`config.mk`:
```
export PLATFORM = ihp-sg13g2
export DESIGN_NAME = sccb_target
export DESIGN_NICKNAME = d
export VERILOG_FILES = /design/src/rtl/sccb_target.sv
export SDC_FILE = /design/constraint.sdc
export NUM_CORES = 1
export LEC_CHECK = 0
export BUFFER_PORTS_ARGS = -buffer_cell sg13g2_buf_2
export CAP_MARGIN = 20
export CORE_ASPECT_RATIO = 1.1
export CORE_MARGIN = 22
export CORE_UTILIZATION = 40
export DETAILED_ROUTE_END_ITERATION = 8
export HOLD_SLACK_MARGIN = 0.06
export SYNTH_ARGS = -nofsm -noshare
export SYNTH_HDL_FRONTEND = slang
export SYNTH_SLANG_ARGS = --single-unit
```
`constraint.sdc`:
```
create_clock -name XCLK -period 2.4 [get_ports XCLK]
set_input_delay 0.36 -clock XCLK [delete_from_list [all_inputs] [get_ports XCLK]]
set_output_delay 0.36 -clock XCLK [all_outputs]
set_load 0.05 [all_outputs]
```
`src/rtl/sccb_target.sv`:
```
// ============================================================================
// Module   : sccb_target
// Purpose  : SCCB 2-wire target. Decodes start/stop and 3-phase write,
//            2-phase write and 2-phase read cycles onto an 8-bit register bus.
//            Optional SCCB_TARGET_AUTOINC_EN enables multi-byte bursts.
// Revision : 1.0 - initial release
// ============================================================================
`default_nettype none

module sccb_target #(
    parameter logic [7:0] DEV_ID = 8'h60
) (
    input  logic       XCLK,
    input  logic       RST,
    input  logic       SIO_C,
    input  logic       SIO_D_IN,
    output logic       SIO_D_OUT,
    output logic       SIO_D_OE,
    output logic [7:0] reg_addr,
    output logic [7:0] reg_wdata,
    output logic       reg_we,
    input  logic [7:0] reg_rdata,
    output logic       busy
);

    typedef enum logic [3:0] {
        ST_IDLE      = 4'd0,
        ST_ID        = 4'd1,
        ST_ID_DC     = 4'd2,
        ST_SUB       = 4'd3,
        ST_SUB_DC    = 4'd4,
        ST_WDATA     = 4'd5,
        ST_WDATA_DC  = 4'd6,
        ST_RDATA     = 4'd7,
        ST_RDATA_NA  = 4'd8,
        ST_WAIT_STOP = 4'd9
    } state_t;

    state_t     r_state, w_state_nxt;
    logic       r_sc_meta, r_sc_sync, r_sc_prev;
    logic       r_sd_meta, r_sd_sync, r_sd_prev;
    logic [7:0] r_shift, w_shift_nxt;
    logic [3:0] r_cnt, w_cnt_nxt;
    logic       r_rw, w_rw_nxt;
    logic       r_rep, w_rep_nxt;
    logic [7:0] r_addr, w_addr_nxt;
    logic [7:0] r_wdata, w_wdata_nxt;
    logic       r_we, w_we_nxt;
    logic       r_out, w_out_nxt;
    logic       r_oe, w_oe_nxt;
    logic [7:0] w_byte;

    // Start/stop require SIO_C stable high across both samples, so a
    // simultaneous SIO_C/SIO_D change is never mistaken for one.
    wire w_sc_rise  = r_sc_sync & ~r_sc_prev;
    wire w_sc_fall  = ~r_sc_sync & r_sc_prev;
    wire w_start    = r_sc_sync & r_sc_prev & r_sd_prev & ~r_sd_sync;
    wire w_stop     = r_sc_sync & r_sc_prev & ~r_sd_prev & r_sd_sync;
    wire w_dc_drive = w_sc_fall & ~r_oe;
    wire w_dc_done  = w_sc_fall & r_oe;

    always_ff @(posedge XCLK or negedge RST) begin
        if (!RST) begin
            r_sc_meta <= 1'b1;
            r_sc_sync <= 1'b1;
            r_sc_prev <= 1'b1;
            r_sd_meta <= 1'b1;
            r_sd_sync <= 1'b1;
            r_sd_prev <= 1'b1;
            r_state   <= ST_IDLE;
            r_shift   <= 8'h00;
            r_cnt     <= 4'd0;
            r_rw      <= 1'b0;
            r_rep     <= 1'b0;
            r_addr    <= 8'h00;
            r_wdata   <= 8'h00;
            r_we      <= 1'b0;
            r_out     <= 1'b0;
            r_oe      <= 1'b0;
        end else begin
            r_sc_meta <= SIO_C;
            r_sc_sync <= r_sc_meta;
            r_sc_prev <= r_sc_sync;
            r_sd_meta <= SIO_D_IN;
            r_sd_sync <= r_sd_meta;
            r_sd_prev <= r_sd_sync;
            r_state   <= w_state_nxt;
            r_shift   <= w_shift_nxt;
            r_cnt     <= w_cnt_nxt;
            r_rw      <= w_rw_nxt;
            r_rep     <= w_rep_nxt;
            r_addr    <= w_addr_nxt;
            r_wdata   <= w_wdata_nxt;
            r_we      <= w_we_nxt;
            r_out     <= w_out_nxt;
            r_oe      <= w_oe_nxt;
        end
    end

    always_comb begin
        w_state_nxt = r_state;
        w_shift_nxt = r_shift;
        w_cnt_nxt   = r_cnt;
        w_rw_nxt    = r_rw;
        w_rep_nxt   = r_rep;
        w_addr_nxt  = r_addr;
        w_wdata_nxt = r_wdata;
        w_we_nxt    = 1'b0;
        w_out_nxt   = r_out;
        w_oe_nxt    = r_oe;
        w_byte      = {r_shift[6:0], r_sd_sync};

        if (w_stop) begin
            w_state_nxt = ST_IDLE;
            w_oe_nxt    = 1'b0;
            w_out_nxt   = 1'b0;
        end else if (w_start) begin
            w_state_nxt = ST_ID;
            w_cnt_nxt   = 4'd0;
            w_rep_nxt   = 1'b0;
            w_oe_nxt    = 1'b0;
            w_out_nxt   = 1'b0;
        end else begin
            case (r_state)
                ST_ID, ST_SUB, ST_WDATA: begin
                    if (w_sc_rise) begin
                        w_shift_nxt = w_byte;
                        w_cnt_nxt   = r_cnt + 4'd1;
                        if (r_cnt == 4'd7) begin
                            w_cnt_nxt = 4'd0;
                            if (r_state == ST_ID) begin
                                w_rw_nxt    = w_byte[0];
                                w_state_nxt = (w_byte[7:1] == DEV_ID[7:1]) ? ST_ID_DC : ST_WAIT_STOP;
                            end else if (r_state == ST_SUB) begin
                                w_addr_nxt  = w_byte;
                                w_state_nxt = ST_SUB_DC;
                            end else begin
                                w_wdata_nxt = w_byte;
                                w_we_nxt    = 1'b1;
                                w_state_nxt = ST_WDATA_DC;
                            end
                        end
                    end
                end
                // Each acknowledge slot: drive 0 on the first falling edge,
                // leave the slot on the second.
                ST_ID_DC: begin
                    if (w_dc_drive) begin
                        w_oe_nxt  = 1'b1;
                        w_out_nxt = 1'b0;
                    end else if (w_dc_done) begin
                        w_cnt_nxt = 4'd0;
                        if (r_rw) begin
                            w_shift_nxt = reg_rdata;
                            w_out_nxt   = reg_rdata[7];
                            w_state_nxt = ST_RDATA;
                        end else begin
                            w_oe_nxt    = 1'b0;
                            w_state_nxt = ST_SUB;
                        end
                    end
                end
                ST_SUB_DC: begin
                    if (w_dc_drive) begin
                        w_oe_nxt  = 1'b1;
                        w_out_nxt = 1'b0;
                    end else if (w_dc_done) begin
                        w_oe_nxt    = 1'b0;
                        w_cnt_nxt   = 4'd0;
                        w_state_nxt = ST_WDATA;
                    end
                end
                ST_WDATA_DC: begin
                    if (w_dc_drive) begin
                        w_oe_nxt  = 1'b1;
                        w_out_nxt = 1'b0;
                    end else if (w_dc_done) begin
                        w_oe_nxt  = 1'b0;
                        w_cnt_nxt = 4'd0;
`ifdef SCCB_TARGET_AUTOINC_EN
                        w_addr_nxt  = r_addr + 8'd1;
                        w_state_nxt = ST_WDATA;
`else
                        w_state_nxt = ST_WAIT_STOP;
`endif
                    end
                end
                ST_RDATA: begin
                    if (w_sc_rise && (r_cnt != 4'd8)) begin
                        w_cnt_nxt = r_cnt + 4'd1;
                    end else if (w_sc_fall) begin
                        if (r_cnt == 4'd8) begin
                            w_oe_nxt    = 1'b0;
                            w_out_nxt   = 1'b0;
                            w_rep_nxt   = 1'b0;
                            w_state_nxt = ST_RDATA_NA;
                        end else begin
                            w_out_nxt   = r_shift[6];
                            w_shift_nxt = {r_shift[6:0], 1'b0};
                        end
                    end
                end
                ST_RDATA_NA: begin
`ifdef SCCB_TARGET_AUTOINC_EN
                    // NA=0: bump the address now so reg_rdata settles before
                    // the reload on the next falling edge.
                    if (w_sc_rise) begin
                        if (r_sd_sync) begin
                            w_state_nxt = ST_WAIT_STOP;
                        end else begin
                            w_addr_nxt = r_addr + 8'd1;
                            w_rep_nxt  = 1'b1;
                        end
                    end else if (w_sc_fall && r_rep) begin
                        w_shift_nxt = reg_rdata;
                        w_out_nxt   = reg_rdata[7];
                        w_oe_nxt    = 1'b1;
                        w_cnt_nxt   = 4'd0;
                        w_rep_nxt   = 1'b0;
                        w_state_nxt = ST_RDATA;
                    end
`else
                    if (w_sc_rise) begin
                        w_state_nxt = ST_WAIT_STOP;
                    end
`endif
                end
                default: ;
            endcase
        end
    end

    assign SIO_D_OUT = r_out;
    assign SIO_D_OE  = r_oe;
    assign reg_addr  = r_addr;
    assign reg_wdata = r_wdata;
    assign reg_we    = r_we;
    assign busy      = (r_state != ST_IDLE);

endmodule

`default_nettype wire

```
Yosys cells after proc, flatten, opt, wreduce, memory -nomap -nowiden
Cells that the tools add are included.
Widths: inputs -> output; s select.

storage, ports and cells
  bits in writable memories = 0
  memories = 0
  ROM bits = 0
  bits in latches = 0
  flip-flop bits (word level) = 41

cells by class
  shift-type cells = 0
  multiplexer cells = 62
  bitwise logic cells = 18
  divide/modulo/power cells = 0
  equality and inequality tests = 40
  reductions and logical operators = 17
  multipliers = 0
  add/subtract/negate cells = 1
  magnitude comparators = 0

operators by type and width
  operator            count
  $mux 4              22
  $ne 4x4->1 const B  13
  $mux 7              7
  $mux 1              26
  $pmux 4 s6          1
  $pmux 7 s3          1
  $reduce_and 7->1    3
  $eq 4x3->1 const B  5
  $reduce_and 6->1    3
  $ne 5x5->1 const B  3
  $ne 2x2->1 const B  7
  $reduce_and 13->1   1
  $pmux 4 s3          1
  $reduce_and 10->1   1
  $and 1x1->1         9
  $ne 3x3->1 const B  3
  $not 1->1           9
  $eq 4x2->1 const B  2
  $eq 4x4->1 const B  2
  $reduce_bool 4->1   2
  $reduce_bool 8->1   1
  $eq 7x6->1 const B  1
  $pmux 1 s3          2
  $reduce_or 3->1     2
  other kinds (11)    11

Depth between registers and ports, before layout
Gate-level depths: netlist of the first run.

  word-level depth = 8
  mapped depth = 7
  gate-level depth less buffers = 5

Least setup slack after synthesis of the first run
OpenSTA, ideal clock, no wires.

  path type = register -> register
  start = reg r_state[2]
  end = reg r_shift[4]
  slack = 1.187 ns
  data required time = 2.278 ns
  stages on the path, launching flop included = 7
  buffers on the path = 2
  setup time = 0.122 ns
  arrival = 1.091 ns
  cell sequence = dfrbpq_1 > buf_16 > nor4_2 > a22oi_1 > nand4_1 > buf_4 > mux2_1

on the way
  longest elaborated chain between the ends = 4

RTL lines
  item                                                       line  text
  start, declared                                            39    state_t r_state, w_state_nxt;
  start signal, assigned                                     87    r_state <= w_state_nxt;
  $eq 4x1->1 (tied with other cells)                         124   case (r_state)
  $reduce_or 3->1                                            124
  $ne 2x2->1 (no line) or $reduce_bool 3->1 (tied branches)  --
  $reduce_and 10->1 (no line)                                --
  end signal, assigned                                       88    r_shift <= w_shift_nxt;
  end, declared                                              42    logic [7:0] r_shift, w_shift_nxt;

Several ways; a longest one is shown, not always the timed one.
A chain may end at the register's enable or synchronous reset.

Worst setup path in the final report of the first run
  start = reg r_state[1]
  end = reg r_shift[6]

Same word-level chain as after synthesis.

==> metrics.md, run 1 <==
| Metric | Value |
|---|---|
| Result of the run | complete, no violations |
| Clock period minus final worst setup slack | 1.51 ns |
| Clk slew on worst S/H paths | 0.04 ns |
| Final max-slew violation count | 0 |
| Synthesis warning total | 1 |
| Compound-cell area share of the yosys netlist | 0.0851 |
| RSZ-0062 raised after global routing | no |
| Dominant synthesized flop cell | dfrbpq_1 |
| Cell with the most instances after synthesis | dfrbpq_1 |
| Switching power as a share of total power | 0.278 |
| CTS Root Cell | buf_4 |
| Total Routing Usage GR | 0.0480 |
| Wire length per cell | 26.3 um |
| Cell area after layout | 4290 sq um |
| IO buf count | 31 |
| First DRT Iteration DRCs | 105 |
| Die area | 20300 sq um |
| Worst setup slack for register-to-register paths | 0.89 ns |
| Router iterations before antenna repair | 4 |
| CTS tree | built |
| Worst-path fanout max | 7 |
| Final clock skew | 0.00483 ns |
| Relative slew margins | 0.806 |
| Simple-gate share of the synthesized area | 0.190 |
| CTS-repair resized insts | 0 |
| Cell area after synthesis | 3880 sq um |
| Total vias in the final route | 1667 |
| Antenna Diode Count | 0 |
| CTS hold repair buffers | 0 |
| Hold slack final | 0.196 ns |
| Share of power burned in the clock network | 0.140 |
| Post-synthesis net count | 216 |
| Max-fanout violation count | 0 |
| Number of endpoints failing setup at the final stage | 0 |
| MaxCap Viol Count | 0 |
| Highest attainable clock frequency | 0.661 GHz |
| Yosys top cell by area | dfrbpq_1 |
| Total chip power | 2.14 mW |
| Residual overflow from global routing | 0 |
| Via count of the first global-routing pass | 1688 |
| Starting density of the core | 0.406 |
| Top cell types by occurrence after synthesis | dfrbpq_1, mux2_1, nand2_1 |
| Hpwl dp | 5430 um |
| Cell leakage power | 350 nW |
| Number of antenna violations at the first check in global routing | 0 |
| Layout cell share with drive strength beyond 1 | 0.195 |
| H-tree depth reported by CTS | 3 |
| Reg power frac | 0.552 |
| Instance area at placement | 4120 sq um |
| Hold-critical path depth | 0 |
| Flip-flop and latch count after synthesis | 41 |
| Synth unique cells | 31 |
| Peak VDD IR | 0.00304 V |
| N_taps | 0 |
| Critical path data arrival time | 1.62 ns |
| Clock buffers created by TritonCTS | 9 |
| Logic gate share of total power | 0.308 |
| Tcrit/Tclk final | 0.630 |
| First-pass GRT wire length | 10600 um |
| Area added between synthesis and finish | 10.5% |
| Xor and xnor fraction of the mapped netlist area | 0.00374 |
| Setup_tns | 0 ns |
| Die extent in y | 147 um |
| Yosys top cell area share | 0.518 |
| Number of antenna-violating nets in the routed design | 0 |
| Power per cell area | 500 nW/um^2 |
| Crit path launch type | register |
| Number of instances in the synthesized netlist | 204 |
| Width of the chip | 138 um |
| DRC violation count after routing | 0 |
| Number of endpoints with negative hold slack in the final report | 0 |
| Top area cells in the synthesized netlist | dfrbpq_1, mux2_1, o21ai_1 |
| Number of top-level pins | 32 |
| Clock latency of the later-clocked register in the worst-skew pair | 0.23 ns |
| Vias/cell | 6.49 |
| WS Path Type | reg -> reg |
| Routability congestion estimate from global placement | 0.512 |
| Net count, final | 264 |
| Largest net degree at the start of global routing | 9 |
| Floorplan Core Area | 9550 sq um |
| Power Internal | 1.55 mW |
| Endpoint kind of the worst setup timing path | register |
| Sequential share of the synthesized area | 0.518 |
| Clk sink count | 41 |
| Switching power summed over all nets | 0.596 mW |
| Combinational family with the most area after synthesis | simple AND/OR/NAND/NOR gates |
| Standard-cell rows | 27 |
| Hold WC Path Type | reg -> reg |
| Number of buffers on the longest clock path | 2 |
| Syn avg cell area | 19.0 sq um |
| Required time of the critical path | 2.51 ns |
| WL final | 6750 um |
| Mux cell area share after synthesis | 0.152 |
| Pin slew with the least headroom to its limit | 0.487 ns |
| Depth of the most critical reg-to-reg path | 6 |
| Utilization after layout | 0.449 |
| Post-CTS setup buffer count | 0 |
## final timing paths
kind,endpoint,from
max reg2reg,r_shift[6],r_state[1]
min,r_sc_sync,r_sc_meta
max,r_shift[6],r_state[1]
min reg2reg,r_sc_sync,r_sc_meta
max in group asynchronous,reg_addr[2],RST
min in group asynchronous,r_rw,RST
## layout make-up
class | count | area (sq um)
clock inverters | 7 | 38.1
fillers | 566 | 5270
repair buffers | 45 | 383
inverters | 9 | 54.4
multi-input cells | 146 | 1670
flip-flops and latches | 41 | 2010
clock buffers | 9 | 131
## per-stage QoR
| stage | setup slack, ns | std cells |
|---|---|---|
| floorplan | 1.19 | 204 |
| global placement | 0.950 | 241 |
| detailed placement | 0.906 | 241 |
| CTS | 0.892 | 257 |
| global route | 0.782 | 257 |
| finish | 0.887 | 257 |
## per-layer routing
layer	up-vias	wire length, um	global-route usage
Metal5	-	0	0
Metal4	0	215	0
Metal3	41	3040	0.0766
Metal2	761	3490	0.121
Metal1	865	-	-
## flip-flops by register name, indices dropped and copies added, names as in the netlist
register	flops
SIO_D_OUT	1
r_sc_prev	1
SIO_D_OE	1
r_cnt	4
r_sd_prev	1
reg_we	1
r_sd_sync	1
r_state	4
r_sd_meta	1
reg_addr	8
r_rw	1
r_sc_meta	1
r_sc_sync	1
r_shift	7
reg_wdata	8
## logic make-up (layout without fill, tap and decap cells)
family          count (synthesis)  count (layout)
compound gates                 33              33
buf+inv                        17              70
flops                          41              41
mux                            32              32
simple gates                   80              80
xor+xnor                        1               1
## worst max-delay path, cell delays in order, from the launching register on
cell and delay (ns):
dfrbpq_1 0.24, buf_1 0.15, nand2_1 0.13, a21o_1 0.14
o21ai_1 0.08, nand4_1 0.43, mux2_1 0.23
## power groups by stage
stage                     Combinational, mW  Clock, mW  Sequential, mW
final                                 0.661      0.300            1.18
after global routing                  0.719      0.341            1.20
after CTS                             0.657      0.310            1.18
after detailed placement              0.654          0            1.20
after global placement                0.655          0            1.19
after floorplan                       0.575          0            1.19
## cells in the final DEF (no fill, tap or decap), types with 3 or more instances in the layout
cell / Yosys / final
a21oi_1: 10 / 10
a221oi_1: 3 / 3
a22oi_1: 4 / 4
and2_1: 5 / 5
buf_1: 3 / 14
buf_2: 0 / 31
buf_4: 2 / 9
dfrbpq_1: 41 / 41
inv_1: 8 / 15
mux2_1: 26 / 26
mux2_2: 6 / 6
nand2_1: 17 / 17
nand2b_1: 4 / 4
nand3_1: 7 / 7
nand3b_1: 3 / 3
nand4_1: 6 / 6
nor2_1: 14 / 14
nor2b_1: 9 / 9
nor3_1: 4 / 4
o21ai_1: 14 / 14
or4_1: 3 / 3
Note: power is estimated with default switching activity, not from simulation.
==> inputs of run 2 (changes only) <==
- ABC_AREA: not set -> 1
- clock period: 2.4 -> 1.22 ns (I/O delays scaled with it)
==> run 2 against run 1 <==
Compared with the run above: total power is 110% higher; clock skew grew 0.0055 ns; non-clock buffer count is 13 higher; sequential cell count is the same; hold slack worse by 0.015 ns; clock power is 110% higher; largest power group unchanged; worst setup slack got worse by 0.80 ns; final area grew 8.0%; sequential power grew 100%; critical endpoint is now reg_addr[5]; fmax increased by 34%; utilization is 2.9 points higher.
==> metrics.md, run 2 <==
| Metric | Value |
|---|---|
| Result of the run | complete, no violations |
| Hold WC Path Type | in -> async |
| Number of antenna-violating nets in the routed design | 0 (unchanged) |
| Wire length per cell | 21.8 um (-17%) |
| WL Metal2 | 3960 um (+13%) |
| Cell area after synthesis | 3990 sq um (+2.9%) |
| Via count of the first global-routing pass | 2017 (+19%) |
| Synth unique cells | 22 (-29%) |
| Die area | 20700 sq um (+2.0%) |
| Starting density of the core | 0.412 (+0.00563) |
| Total Routing Usage GR | 0.0523 (+0.00435) |
| Number of top-level pins | 32 (unchanged) |
| Commonest non-fill, non-tap cell in the layout | nand2_1 |
| Count of filler cells inserted in the layout | 598 (+5.7%) |
| Clk sink count | 41 (unchanged) |
| Peak VDD IR | 0.00902 V (+200%) |
| Yosys top cell area share | 0.503 (-0.0148) |
| Non-filler instance count after layout | 348 (+35%) |
| Synthesis warning total | 1 (unchanged) |
| MaxCap Viol Count | 0 (unchanged) |
| Required time of the critical path | 1.32 ns (-1.19 ns) |
| Final max-slew violation count | 0 (unchanged) |
| Post-synthesis net count | 291 (+35%) |
| Yosys top cell by area | dfrbpq_1 |
| Worst setup slack for register-to-register paths | 0.09 ns (-0.80 ns) |
| Total chip power | 4.56 mW (+110%) |
| Number of antenna violations at the first check in global routing | 0 (unchanged) |
| Router iterations before antenna repair | 4 (unchanged) |
| Floorplan Core Area | 9700 sq um (+1.5%) |
| Width of the chip | 139 um (+1.0%) |
| Die extent in y | 149 um (+1.0%) |
| Clock period minus final worst setup slack | 1.13 ns (-0.383 ns) |
| Largest net degree at the start of global routing | 9 (unchanged) |
| Cell leakage power | 334 nW (-4.5%) |
| CTS tree | built |
| Number of instances in the synthesized netlist | 279 (+37%) |
| Most frequent cell on the critical path | nor2_2 |
| Setup_tns | 0 ns (unchanged) |
| Cell with the most instances after synthesis | nand2_1 |
| Clock latency of the later-clocked register in the worst-skew pair | 0.23 ns (about the same) |
| N_taps | 0 (unchanged) |
| Max-fanout violation count | 0 (unchanged) |
| WS Path Type | reg -> reg |
| Tcrit/Tclk final | 0.926 (+0.296) |
| Relative slew margins | 0.906 (+0.100) |
| First-pass GRT wire length | 12100 um (+15%) |
| Top cell types by occurrence after synthesis | nand2_1, dfrbpq_1, nor2_1 |
| WL final | 7580 um (+12%) |
| CTS Root Cell | buf_4 |
| Layout cell share with drive strength beyond 1 | 0.241 (+0.0468) |
| Endpoint kind of the worst setup timing path | register |
| Total vias in the final route | 1988 (+19%) |
| Number of buffers on the longest clock path | 2 (unchanged) |
| Number of endpoints failing setup at the final stage | 0 (unchanged) |
| Maximum single-stage delay on the critical path | 0.24 ns (-0.19 ns) |
| DRC violation count after routing | 0 (unchanged) |
| Crit path launch type | register |
| Clock buffers created by TritonCTS | 9 (unchanged) |
| First DRT Iteration DRCs | 134 (+28%) |
| Detail Route Metal3 WL | 3480 um (+14%) |
| Dominant synthesized flop cell | dfrbpq_1 |
| Final clock skew | 0.0104 ns (+0.00553 ns) |
| Flip-flop and latch count after synthesis | 41 (unchanged) |
| Area added between synthesis and finish | 15.9% |
| Routability congestion estimate from global placement | 0.498 (-2.7%) |
| Antenna Diode Count | 0 (unchanged) |
| Hpwl dp | 5670 um (+4.5%) |
| Vias/cell | 5.71 (-12%) |
| Residual overflow from global routing | 0 (unchanged) |
| Commonest cells after routing, fill and taps aside | nand2_1, buf_2, dfrbpq_1 |
| Critical path cell sequence | nor2_2 -> buf_1 -> nand2_1 -> nor2_2 -> nand2_2 -> buf_2 -> o21ai_1 |
| Dpl cells | 323 (+34%) |
| Pin slew with the least headroom to its limit | 0.235 ns (-0.252 ns) |
| Number of endpoints with negative hold slack in the final report | 0 (unchanged) |
| Standard-cell rows | 27 (unchanged) |
| Sequential share of the synthesized area | 0.503 (-0.0148) |
| Critical path data arrival time | 1.23 ns (-0.39 ns) |
| Net count, final | 355 (+34%) |
| Highest attainable clock frequency | 0.885 GHz (+34%) |
| Top area cells in the synthesized netlist | dfrbpq_1, nand2_1, nand3_1 |
| H-tree depth reported by CTS | 3 (unchanged) |
| Worst-path fanout max | 8 (+1) |
| Worst-path cell with the longest stage delay | dfrbpq_1 |
| IO buf count | 31 (unchanged) |
| Clk slew on worst S/H paths | 0.06 ns (+0.02 ns) |
| Power per cell area | 985 nW/um^2 (+97%) |
| Syn avg cell area | 14.3 sq um (-25%) |
| Routed Metal4 length | 152 um (-29%) |
run 2: cell types whose count changed after synthesis, moves of 4 or more:
cell     previous run  this run
mux2_1             26         0
and2_1              5         0
nand2_1            17        67
inv_2               0         4
nand3_1             7        31
nor2_2              0         5
inv_1               8        26
nand4_1             6         2
o21ai_1            14        22
nor2_1             14        35
nand2_2             0        11
nor2b_1             9         4
mux2_2              6         0
run 2: path summary, 6_finish.rpt:
check / from / endpoint / depth (start not counted)
setup / recovery: r_state[2] / reg_addr[5] / 7
hold / removal: RST / r_shift[3] / 1
setup reg to reg: r_state[2] / reg_addr[5] / 7
max in group asynchronous: RST / reg_wdata[1] / 3
min in group XCLK: r_sc_meta / r_sc_sync / 0
hold reg to reg: r_sc_meta / r_sc_sync / 0
run 2: cells by family after synthesis:
| kind of cell | share of synthesized area |
|---|---|
| compound gates | 0.0827 |
| simple gates | 0.342 |
| flops | 0.503 |
| buf+inv | 0.0691 |
| xor+xnor | 0.00363 |
run 2: cell type report:
type                    instances  area (sq um)  share of cell area
flip-flops and latches         41          2010               0.435
multi-input cells             200          1710               0.370
clock inverters                 7          38.1             0.00823
inverters                      33           203              0.0439
clock buffers                   9           131              0.0282
repair buffers                 58           532               0.115
run 2: timing repair:
action | CTS | global route
setup buffers | 0 | 7
resized for setup | 0 | 8
endpoints found under the setup margin | 0 | 23
hold buffers | 2 | 0
endpoints found under the hold margin | 2 | 0
run 2: through the flow:
stage          hold slack (ns)  worst slack [ns]  utilization  instance area, sq um
2_1_floorplan            0.184             0.146            -                  3990
3_3_place_gp             0.184            0.0625        0.449                  4350
3_5_place_dp             0.184            0.0523        0.449                  4350
4_1_cts                  0.181            0.0218        0.469                  4550
5_1_grt                  0.167           -0.0241        0.477                  4630
6_report                 0.181            0.0901        0.477                  4630
run 2: worst max-delay path: cells and delay by family, from the launching register on:
| family | cells | cell delay, ns |
|---|---|---|
| buffers and inverters | 2 | 0.24 |
| and+or+nand+nor | 4 | 0.40 |
| DFF | 1 | 0.24 |
| AOI/OAI and AO/OA | 1 | 0.10 |
run 2: per-layer routing:
metal   vias up  global-route usage  part of all wire
Metal3       34              0.0873              0.46
Metal2      899               0.127              0.52
Metal5        -                   0                 0
Metal1     1055                   -                 -
Metal4        0                   0             0.020
run 2: power breakdown:
part,total (mW),internal (mW),switching [mW]
registers,2.36,2.19,0.169
logic,1.56,0.571,0.988
clock network,0.639,0.289,0.349
==> inputs of run 3 (changes only) <==
- CORE_UTILIZATION: 40 -> 30
- CTS_BUF_LIST: not set -> sg13g2_buf_8
==> run 3 against run 2 <==
Compared with the run above: first-iteration DRC count is 29% lower; worst setup slack worse by 0.017 ns; critical path depth is 2 higher; hold slack lost 0.064 ns; register-to-register slack lost 0.02 ns; clock skew decreased by 0.0048 ns; non-clock buffer count did not move.
==> metrics.md, run 3 (synthesized netlist as in run 2, its figures left out) <==
| Metric | Value |
|---|---|
| Commonest cells after routing, fill and taps aside | nand2_1, buf_2, dfrbpq_1 |
| H-tree depth reported by CTS | 3 (unchanged) |
| Total Routing Usage GR | 0.0410 (-0.0113) |
| WL final | 7670 um (+1.1%) |
| Number of antenna violations at the first check in global routing | 0 (unchanged) |
| Endpoint kind of the worst setup timing path | register |
| Origin of the critical flop-to-flop path | r_state[1] |
| Clk sink count | 41 (unchanged) |
| Number of top-level pins | 32 (unchanged) |
| Total chip power | 4.91 mW (+7.7%) |
| Number of buffers on the longest clock path | 2 (unchanged) |
| Crit path launch type | register |
| Hold WC Path Type | in -> reg |
| Final max-slew violation count | 0 (unchanged) |
| Number of endpoints failing setup at the final stage | 0 (unchanged) |
| Dpl cells | 325 (+0.62%) |
| Hpwl dp | 5900 um (+4.0%) |
| Relative slew margins | 0.898 (-0.00853) |
| Clock latency of the later-clocked register in the worst-skew pair | 0.17 ns (-0.06 ns) |
| MaxCap Viol Count | 0 (unchanged) |
| Tcrit/Tclk final | 0.940 (+0.0136) |
| Standard-cell rows | 31 (+15%) |
| Power per cell area | 1040 nW/um^2 (+5.8%) |
| Number of endpoints with negative hold slack in the final report | 0 (unchanged) |
| First-pass GRT wire length | 11500 um (-5.5%) |
| Residual overflow from global routing | 0 (unchanged) |
| Number of antenna-violating nets in the routed design | 0 (unchanged) |
| Net count, final | 355 (unchanged) |
| Clock period minus final worst setup slack | 1.15 ns (+0.0166 ns) |
| Wire length per cell | 22.0 um (+1.1%) |
| Highest attainable clock frequency | 0.872 GHz (-1.5%) |
| N_taps | 0 (unchanged) |
| Worst-path fanout max | 6 (-2) |
| Required time of the critical path | 1.27 ns (-0.05 ns) |
| Starting density of the core | 0.310 (-0.102) |
| CTS Root Cell | buf_8 |
| Detail Route Metal3 WL | 3170 um (-8.7%) |
| Routability congestion estimate from global placement | 0.504 (+1.2%) |
| Die extent in y | 165 um (+11%) |
| Register area | 2020 sq um (+0.18%) |
| Final clock skew | 0.00557 ns (-0.00480 ns) |
| Clk slew on worst S/H paths | 0.03 ns (-0.03 ns) |
| Die area | 25400 sq um (+23%) |
| Antenna Diode Count | 0 (unchanged) |
| Critical path data arrival time | 1.20 ns (-0.03 ns) |
| DRC violation count after routing | 0 (unchanged) |
| Max-fanout violation count | 0 (unchanged) |
| Non-filler instance count after layout | 348 (unchanged) |
| Count of filler cells inserted in the layout | 857 (+43%) |
| Peak VDD IR | 0.00999 V (+11%) |
| Pin slew with the least headroom to its limit | 0.257 ns (+0.0214 ns) |
| Layout cell share with drive strength beyond 1 | 0.247 (+0.00575) |
| Width of the chip | 154 um (+11%) |
| WS Path Type | reg -> reg |
| Via count of the first global-routing pass | 1852 (-8.2%) |
| Total vias in the final route | 1958 (-1.5%) |
| Worst Hold Launch | SIO_C |
| Largest net degree at the start of global routing | 9 (unchanged) |
| Clock buffers created by TritonCTS | 9 (unchanged) |
| First DRT Iteration DRCs | 95 (-29%) |
| Routed Metal4 length | 168 um (+11%) |
| Area added between synthesis and finish | 18.0% |
| Result of the run | complete, no violations |
| IO buf count | 31 (unchanged) |
| Multi-input gate area | 1720 sq um (+0.21%) |
| Router iterations before antenna repair | 4 (unchanged) |
| Worst Setup SP | r_state[1] |
| Floorplan Core Area | 12900 sq um (+33%) |
| Cell leakage power | 529 nW (+58%) |
| Commonest non-fill, non-tap cell in the layout | nand2_1 |
| Vias/cell | 5.63 (-1.5%) |
| WL Metal2 | 4330 um (+9.4%) |
| CTS tree | built |
run 3: through the flow:
stage | setup TNS, ns | instance area, sq um | worst slack (ns) | hold WS [ns] | util
finish | 0 | 4710 | 0.0735 | 0.117 | 0.366
global route | -0.0178 | 4710 | -0.0178 | 0.103 | 0.366
global placement | 0 | 4390 | 0.0520 | 0.185 | 0.341
floorplan | 0 | 3990 | 0.146 | 0.184 | -
CTS | 0 | 4640 | 0.0325 | 0.107 | 0.360
detailed placement | 0 | 4390 | 0.0521 | 0.184 | 0.341
run 3: report_power, final:
| group | switching (mW) | internal [mW] | total (mW) |
|---|---|---|---|
| Clock | 0.382 | 0.559 | 0.942 |
| Combinational | 1.00 | 0.587 | 1.59 |
| Sequential | 0.170 | 2.21 | 2.38 |
| Total | 1.56 | 3.35 | 4.91 |
run 3: path summary, 6_finish.rpt:
check | to | slack, ns | cells after the start
setup / recovery | r_shift[2] | 0.07 | 9
hold / removal | r_sc_meta | 0.12 | 2
min in group asynchronous | reg_wdata[6] | 0.23 | 1
setup reg to reg | r_shift[2] | 0.07 | 9
max in group asynchronous | r_cnt[3] | 0.60 | 3
hold reg to reg | r_sd_sync | 0.19 | 0
run 3: final cells by class:
type / count / area share
flip-flops and latches: 41 / 0.428
multi-input cells: 200 / 0.364
repair buffers: 58 / 0.112
clock buffers: 9 / 0.0450
inverters: 33 / 0.0431
clock inverters: 7 / 0.00808
run 3: per-layer routing:
layer | share of wire | track usage
Metal2 | 0.56 | 0.108
Metal3 | 0.41 | 0.0622
Metal4 | 0.022 | 0
Metal5 | 0.00026 | 0
run 3: worst max-delay path, stage by stage (launching register included):
cell,delay (ns)
dfrbpq_2,0.22
inv_2,0.05
nor2_2,0.09
nand2_2,0.11
buf_4,0.12
buf_8,0.08
buf_1,0.09
a21oi_1,0.11
nand3_1,0.10
nand2_1,0.05
run 3: repair_timing:
item / 4_1_cts / 5_1_grt
setup buffers: 0 / 7
gates resized for setup: 0 / 9
setup endpoints to repair: 0 / 27
hold buffers: 0 / 0
hold endpoints to repair: 0 / 0
